`src/rtl/mem_arbiter_pkg.sv`:
```
// mem_arbiter_pkg: shared memory-system types and defaults
package mem_arbiter_pkg;
  typedef enum logic [1:0] {
    RET_NONE = 2'b00,
    RET_CPU  = 2'b01,
    RET_PER  = 2'b10
  } ret_t;
  localparam int MAXWAIT_DEF = 4;
endpackage

```
`src/rtl/mem_arbiter.sv`:
```
// mem_arbiter: shares one dmemory port between the CPU and a peripheral with a starvation guard
module mem_arbiter
  import mem_arbiter_pkg::*;
#(
  parameter int WIDTH   = 32,
  parameter int MAXWAIT = MAXWAIT_DEF
) (
  input  logic             clk,
  input  logic             reset,
  input  logic             cpu_memread,
  input  logic             cpu_memwrite,
  input  logic [WIDTH-1:0] cpu_adr,
  input  logic [WIDTH-1:0] cpu_writedata,
  output logic [WIDTH-1:0] cpu_memdata,
  output logic             cpu_stall,
  input  logic             per_req,
  input  logic             per_we,
  input  logic [WIDTH-1:0] per_adr,
  input  logic [WIDTH-1:0] per_wdata,
  output logic             per_gnt,
  output logic             per_rvalid,
  output logic [WIDTH-1:0] per_rdata,
  output logic             mem_read,
  output logic             mem_write,
  output logic [WIDTH-1:0] mem_adr,
  output logic [WIDTH-1:0] mem_writedata,
  input  logic [WIDTH-1:0] mem_data
);
  logic [3:0]       wait_cnt;
  ret_t             ret;
  logic [WIDTH-1:0] cpu_hold;
  logic             cpu_req;
  logic             cpu_gnt;
  // grant selection, memory port steering and read-return routing; reset silences every output
  always_comb begin
    cpu_req       = cpu_memread | cpu_memwrite;
    cpu_gnt       = !reset && cpu_req && (wait_cnt < 4'(MAXWAIT));
    per_gnt       = !reset && !cpu_gnt && per_req;
    cpu_stall     = !reset && cpu_req && !cpu_gnt;
    mem_write     = cpu_gnt ? cpu_memwrite : (per_gnt && per_we);
    mem_read      = cpu_gnt ? !cpu_memwrite : (per_gnt && !per_we);
    mem_adr       = cpu_gnt ? cpu_adr : per_gnt ? per_adr : '0;
    mem_writedata = cpu_gnt ? cpu_writedata : per_gnt ? per_wdata : '0;
    per_rvalid    = !reset && (ret == RET_PER);
    per_rdata     = per_rvalid ? mem_data : '0;
    cpu_memdata   = reset ? '0 : (ret == RET_CPU) ? mem_data : cpu_hold;
  end
  // starvation counter, owner of the read returning next cycle, and last CPU read value
  always_ff @(posedge clk)
    if (reset) begin
      wait_cnt <= '0;
      ret      <= RET_NONE;
      cpu_hold <= '0;
    end else begin
      wait_cnt <= per_gnt ? '0 : (per_req && wait_cnt < 4'(MAXWAIT)) ? wait_cnt + 4'd1 : wait_cnt;
      ret      <= (cpu_gnt && !cpu_memwrite) ? RET_CPU : (per_gnt && !per_we) ? RET_PER : RET_NONE;
      if (ret == RET_CPU) cpu_hold <= mem_data;
    end
endmodule

```
`config.mk`:
```
export PLATFORM = ihp-sg13g2
export DESIGN_NAME = mem_arbiter
export DESIGN_NICKNAME = d
export VERILOG_FILES = /design/src/rtl/mem_arbiter_pkg.sv /design/src/rtl/mem_arbiter.sv
export SDC_FILE = /design/constraint.sdc
export NUM_CORES = 1
export LEC_CHECK = 0
export BUFFER_PORTS_ARGS = -buffer_cell sg13g2_buf_2
export CORE_ASPECT_RATIO = 0.8
export CORE_UTILIZATION = 45
export CTS_CLUSTER_DIAMETER = 200
export DETAILED_ROUTE_END_ITERATION = 10
export GPL_ROUTABILITY_DRIVEN = 0
export PLACE_DENSITY = 0.86
export SLEW_MARGIN = 20
export SYNTH_ARGS = -nofsm -noshare
export SYNTH_HDL_FRONTEND = slang
export SYNTH_SLANG_ARGS = --single-unit
export TNS_END_PERCENT = 5
```
`constraint.sdc`:
```
create_clock -name clk -period 1.51 [get_ports clk]
set_input_delay 0.0755 -clock clk [delete_from_list [all_inputs] [get_ports clk]]
set_output_delay 0.0755 -clock clk [all_outputs]
set_load 0.1 [all_outputs]
```
==> impl_results.md, run 1 <==
* Status: finished clean
* Worst slew margin at 0.890
* Maximum clock insertion buffer count at 2
* Post-synthesis cell count at 448
* DRC at 0
* Starting density of the core at 0.460
* Worst path required time at about 1.4 ns
* Fin. max-slew vios at 0
* Mapped Area at 0.00564 mm²
* Drt via density at between 6 and 7
* Final setup fails at 0
* Metal4 Routed Length at 2500 µm
* Max cap viols at 0
* Number of global-route vias before repair at roughly 4,600
* Final period utilization at 0.974
* Max-fanout violation count at 0
* Peak VDD IR at 9520 µV
* Overflow after GRT at 0
* Unrepaired setup endpoints after global routing: yes
* WP data arrival at 1.39 ns
* Share of layout cells above drive strength 1 at 0.396
* Synth area leader: dfrbpq_1
* Fin Setup TNS at 0 ns
* Worst-Margin Slew at 0.276 ns
* Hold Slack at roughly 0.055 ns
* DR iter-0 viols at 667
* TritonCTS Sinks at 38
* First-pass GRT wire length at 35,800 µm
* Crit path time final at 1.47 ns
* Initial antenna violation count at 0
* CTS HTree Levels at 3
* Synth Register Bits at 38
* Reg clk slew, reported paths at around 0.040 ns
* Clk_skew at between 0.006 and 0.007 ns
* Register area share after synthesis at 0.330
* Antenna fix cells at 0
* Yosys warns at 1
* Total Routing Usage GR at 0.149
* Area grow syn2layout at 88.1%
* Clk Latency, worst-skew pair at 0.22 ns
* Die area at about 0.022 mm²
* Num CTS Buffers at 9
* Via Count at 4,998
* DRT Pass-1 Iters at 5
* Wirelength per Cell at 30.5 µm
* PwrDens at 302 mW/mm²
* Routed WL at 25,300 µm
* Final net count at 996
* Power Total at 3.20 mW
* Critical path peak fanout at 8
* WL Metal2 at 12,900 µm
* Die span in x at 160 µm
* Die Y at 135 µm
* Tap cells at 0
* Worst Setup Start Kind: flip-flop
* Pleak at 238 nW
* Worst setup EP type: output pin
* Post-DP HPWL at 22,000 µm
* I/O Pins at around 300
* Post-Syn Area per Cell at between 10 and 15 µm²
* CTS tree: done
* Pin count of the biggest net entering global routing at 9
* Synth top area share at 0.330
* Final Hold Fails at 0
* Max Freq at 0.680 GHz
* Row cnt at 26
* Critical path class: flip-flop to output pin
* Post-synth cell types at 25
* Worst hold-check path type: input pin to flip-flop
* Synth area leaders: dfrbpq_1 33%, nand2_1 17%, nand4_1 13%
* CTS Hold Bufs at 0
* Util after Layout at 0.865
* CTS root buffer: buf_4
* Antenna-violating nets left at 0
* Core Box Area at 0.0123 mm²
* I/O Buffers at 298
* Routed Metal3 length at 9870 µm
stage by stage:
step	cell area (µm²)	std cells	worst slack (ns)
3_3_place_gp	10300	816	0.292
3_5_place_dp	10300	816	0.186
4_1_cts	10400	827	0.00146
2_1_floorplan	5910	485	-0.0269
6_report	10600	830	0.0398
5_1_grt	10600	830	-0.0649
layer usage:
metal / track usage / vias to the layer above / share of wire
Metal1: - / 2308 / -
Metal2: 0.404 / 2309 / 0.51
Metal3: 0.207 / 376 / 0.39
Metal4: 0.0179 / 5 / 0.099
Metal5: 0 / - / 0.0013
state kept, by name (all words and copies together) (netlist names):
register  cells
cpu_hold     32
wait_cnt      4
ret           2
worst max-delay path, cell delays in order, from the launching register on:
cell      delay, ns
dfrbpq_1       0.20
or2_1          0.13
o21ai_1        0.21
buf_4          0.19
buf_2          0.14
o21ai_1        0.17
buf_16         0.14
where the power goes:
group          total (mW)  switching, mW  internal, mW
clock               0.446          0.224         0.222
combinational        1.34          0.844         0.494
sequential           1.42        0.00882          1.41
synth_stat cells:
cell / n
a21o_1: 1
a21oi_1: 33
and2_1: 33
and3_1: 2
buf_1: 20
buf_16: 2
buf_2: 21
buf_4: 1
buf_8: 9
dfrbpq_1: 38
inv_1: 4
inv_2: 1
nand2_1: 130
nand2b_1: 1
nand3_1: 3
nand4_1: 67
nor2_1: 4
nor2_2: 1
nor2b_1: 3
nor3_1: 1
nor3_2: 1
o21ai_1: 67
or2_1: 3
or4_2: 1
tiehi: 1
cell families (layout without fill, tap and decap cells):
logic type | after synthesis | count (layout) | share of synthesized area
AND/OR/NAND/NOR | 250 | 250 | 0.385
AO/OA/AOI/OAI | 101 | 101 | 0.163
buffers and inverters | 58 | 403 | 0.121
flip-flops | 38 | 38 | 0.330
other | 1 | 38 | 0.00129
final cells by class:
class | instances | area (µm²)
fill | 423 | 1650
clock buffer | 9 | 131
sequential | 38 | 1860
multi-input combinational | 351 | 3090
tie | 38 | 276
clock inverter | 2 | 10.9
inverter | 5 | 29.0
timing repair buffer | 387 | 5210
placed cells by master (no fill, tap or decap):
cell type	count
nor3_2	1
inv_1	6
a21oi_1	33
nand2_1	130
nor2_1	4
nand3_1	3
nor2_2	1
buf_16	46
buf_4	31
nand2b_1	1
or2_1	3
or4_2	1
and3_1	2
nor3_1	1
nand4_1	67
buf_2	245
a21o_1	1
dfrbpq_1	38
o21ai_1	67
nor2b_1	3
and2_1	33
buf_8	3
buf_1	71
tiehi	38
inv_2	1
worst paths after layout:
| check | from | endpoint | slack [ns] | cells after the start |
|---|---|---|---|---|
| worst max-delay path | wait_cnt[3] | mem_writedata[27] | 0.04 | 6 |
| worst min register to register | cpu_hold[25] | cpu_hold[25] | 0.31 | 2 |
| worst min-delay path | mem_data[18] | cpu_hold[18] | 0.06 | 3 |
| worst max register to register | ret[0] | cpu_hold[13] | 0.49 | 5 |
what timing repair did:
| item | CTS | global route |
|---|---|---|
| resized for setup | 3 | 32 |
| pin swaps | 1 | 3 |
| setup buffers | 0 | 3 |
| endpoints found under the hold margin | 0 | 0 |
| gates cloned | 0 | 0 |
| endpoints found under the setup margin | 11 | 64 |
(Power assumes the default switching activity.)
==> inputs of run 2 (changes only) <==
Settings changed: CELL_PAD_IN_SITES_DETAIL_PLACEMENT from default to 0, CELL_PAD_IN_SITES_GLOBAL_PLACEMENT from default to 1, CORE_UTILIZATION 45 to 30, PLACE_DENSITY 0.86 to 0.84.
==> impl_results.md, run 2 (same netlist as run 1, synthesis figures left out) <==
* Status: finished clean
* CTS Hold Bufs at 0
* Crit path time final at 1.41 ns
* Antenna fix cells at 0
* Die area at 0.0297 mm²
* Max cap viols at 0
* Peak VDD IR at between 7000 and 8000 µV
* Clk_skew at approximately 0.0017 ns
* Post-DP Area at 0.0101 mm²
* Critical path class: flip-flop to output pin
* Total Routing Usage GR at 0.0971
* Via Count at 4,413
* DR iter-0 viols at roughly 210
* Overflow after GRT at 0
* TritonCTS Sinks at 38
* Net Sw Frac at 0.319
* Worst flop-to-flop path startpoint: wait_cnt[3]
* Metal4 Routed Length at 682 µm
* Most common cell after layout, fill and taps aside: buf_2
* DRC at 0
* Util after Layout at 0.559
* Num CTS Buffers at 9
* Final net count at just under 1,000
* Sequential Power Share at 0.414
* Most frequent cells in the layout: 256 x buf_2, 130 x nand2_1, 79 x buf_1, 67 x o21ai_1, 67 x nand4_1
* End of the worst register-to-register path: wait_cnt[2]
* Buf+Inv Stages, Crit Path at 3
* CP peak stage delay at 0.22 ns
* Int Pwr at 2.34 mW
* Reg clk slew, reported paths at 0.03 ns
* Worst setup path start: wait_cnt[3]
* Worst path required time at 1.43 ns
* Die span in x at 188 µm
* CTS tree: done
* Worst hold-check path type: input pin to flip-flop
* DRT Pass-1 Iters at 5
* Largest regs: cpu_hold x32, wait_cnt x4, ret x2
* Post-DP HPWL at 19,800 µm
* Row cnt at 32
* Starting density of the core at 0.306
* CTS HTree Levels at 3
* Reg with most FFs: cpu_hold
* Antenna-violating nets left at 0
* Worst slew margin at 0.903
* CP max-delay cell: buf_1
* R2r setup slk at 0.48 ns
* Part of the power in combinational logic at 0.379
* Initial antenna violation count at 0
* Critical path depth at 6
* CTS root buffer: buf_8
* Worst-Margin Slew at ~0.24 ns
* Final Hold Fails at 0
* Final period utilization at 0.931
* Power Total at 3.44 mW
* Routed Metal3 length at 10,400 µm
* Routed WL at around 22,000 µm
* I/O Pins at 299
* Fin Setup TNS at 0 ns
* WL Metal2 at 11,300 µm
* Die Y at 158 µm
* Clk Latency, worst-skew pair at approximately 0.17 ns
* Area grow syn2layout at 82.9%
* Pleak at 605 nW
* Worst Setup Start Kind: flip-flop
* Maximum clock insertion buffer count at 2
* Hold Path Cell Cnt at 2
* Crit path cell chain: or2_1, o21ai_1, buf_1, buf_1, o21ai_1, buf_2
* Max reg flops at 32
* Worst setup EP type: output pin
* Worst r2r path cells at 5
* Drt via density at 5.35
* End of the critical path: mem_adr[27]
* Top cell family by delay on the critical path: buffers and inverters
* Share of layout cells above drive strength 1 at 0.384
* Hold wc startpoint: reset
* Wirelength per Cell at about 27 µm
* Switching pwr at 1.10 mW
* Fin. max-slew vios at 0
* Number of global-route vias before repair at 4,432
* First-pass GRT wire length at 32,500 µm
* Core Box Area at 0.0185 mm²
* PwrDens at 333 mW/mm²
* Clock power frac at 0.207
* Final setup fails at 0
* I/O Buffers at 298
* Tap cells at 0
* Pin count of the biggest net entering global routing at 9
* Max Freq at a little over 0.7 GHz
* Cell area after layout at 0.0103 mm²
* WP data arrival at 1.33 ns
* Unrepaired setup endpoints after global routing: yes
* Max-fanout violation count at 0
* Critical path peak fanout at 8
## run 2: changes by cell type in the layout (fill, tap and decap cells not counted)
cell | before | now
buf_2 | 245 | 256
buf_8 | 3 | 18
buf_16 | 46 | 38
buf_1 | 71 | 79
nor2b_1 | 3 | 2
buf_4 | 31 | 0
nor2b_2 | 0 | 1
## run 2: worst min path at each step
| stage | endpoint | slack, ns |
|---|---|---|
| 2_1_floorplan | wait_cnt[0] | 0.19 |
| 3_3_place_gp | cpu_hold[5] | 0.25 |
| 3_5_place_dp | cpu_hold[5] | 0.28 |
| 4_1_cts | cpu_hold[5] | 0.09 |
| 5_1_grt | cpu_hold[5] | 0.09 |
| 6_report | cpu_hold[5] | 0.09 |
## run 2: area by class of cell
class,count,area (µm²)
clock inverter,2,10.9
fill,1088,8150
clock buffer,9,212
tie,38,276
inverter,5,29.0
sequential,38,1860
timing repair buffer,382,4830
multi-input combinational,351,3090
## run 2: stage by stage
stage          setup WS, ns  hold slack, ns  cells
2_1_floorplan       -0.0269           0.189    485
3_3_place_gp          0.305           0.254    814
6_report              0.104          0.0913    825
3_5_place_dp          0.261           0.276    814
4_1_cts              0.0659          0.0871    825
5_1_grt            -0.00178          0.0926    825
## run 2: timing repair
action	in CTS	in global routing
endpoints found under the hold margin	0	0
resized for setup	0	1
setup buffers	0	0
endpoints found under the setup margin	0	9
## run 2: metal layers
metal   GRT usage  up-vias  share of wire
Metal5          0        -              0
Metal4    0.00125        0          0.030
Metal3      0.159      161           0.46
Metal2      0.239     1957           0.51
Metal1          -     2295              -
## run 2: power groups by stage
stage | sequential [mW] | clock (mW) | combinational [mW]
after floorplan | 1.43 | 0 | 0.745
after global placement | 1.43 | 0 | 1.28
after detailed placement | 1.43 | 0 | 1.30
after CTS | 1.42 | 0.731 | 1.30
after global routing | 1.42 | 0.767 | 1.36
final | 1.42 | 0.711 | 1.30
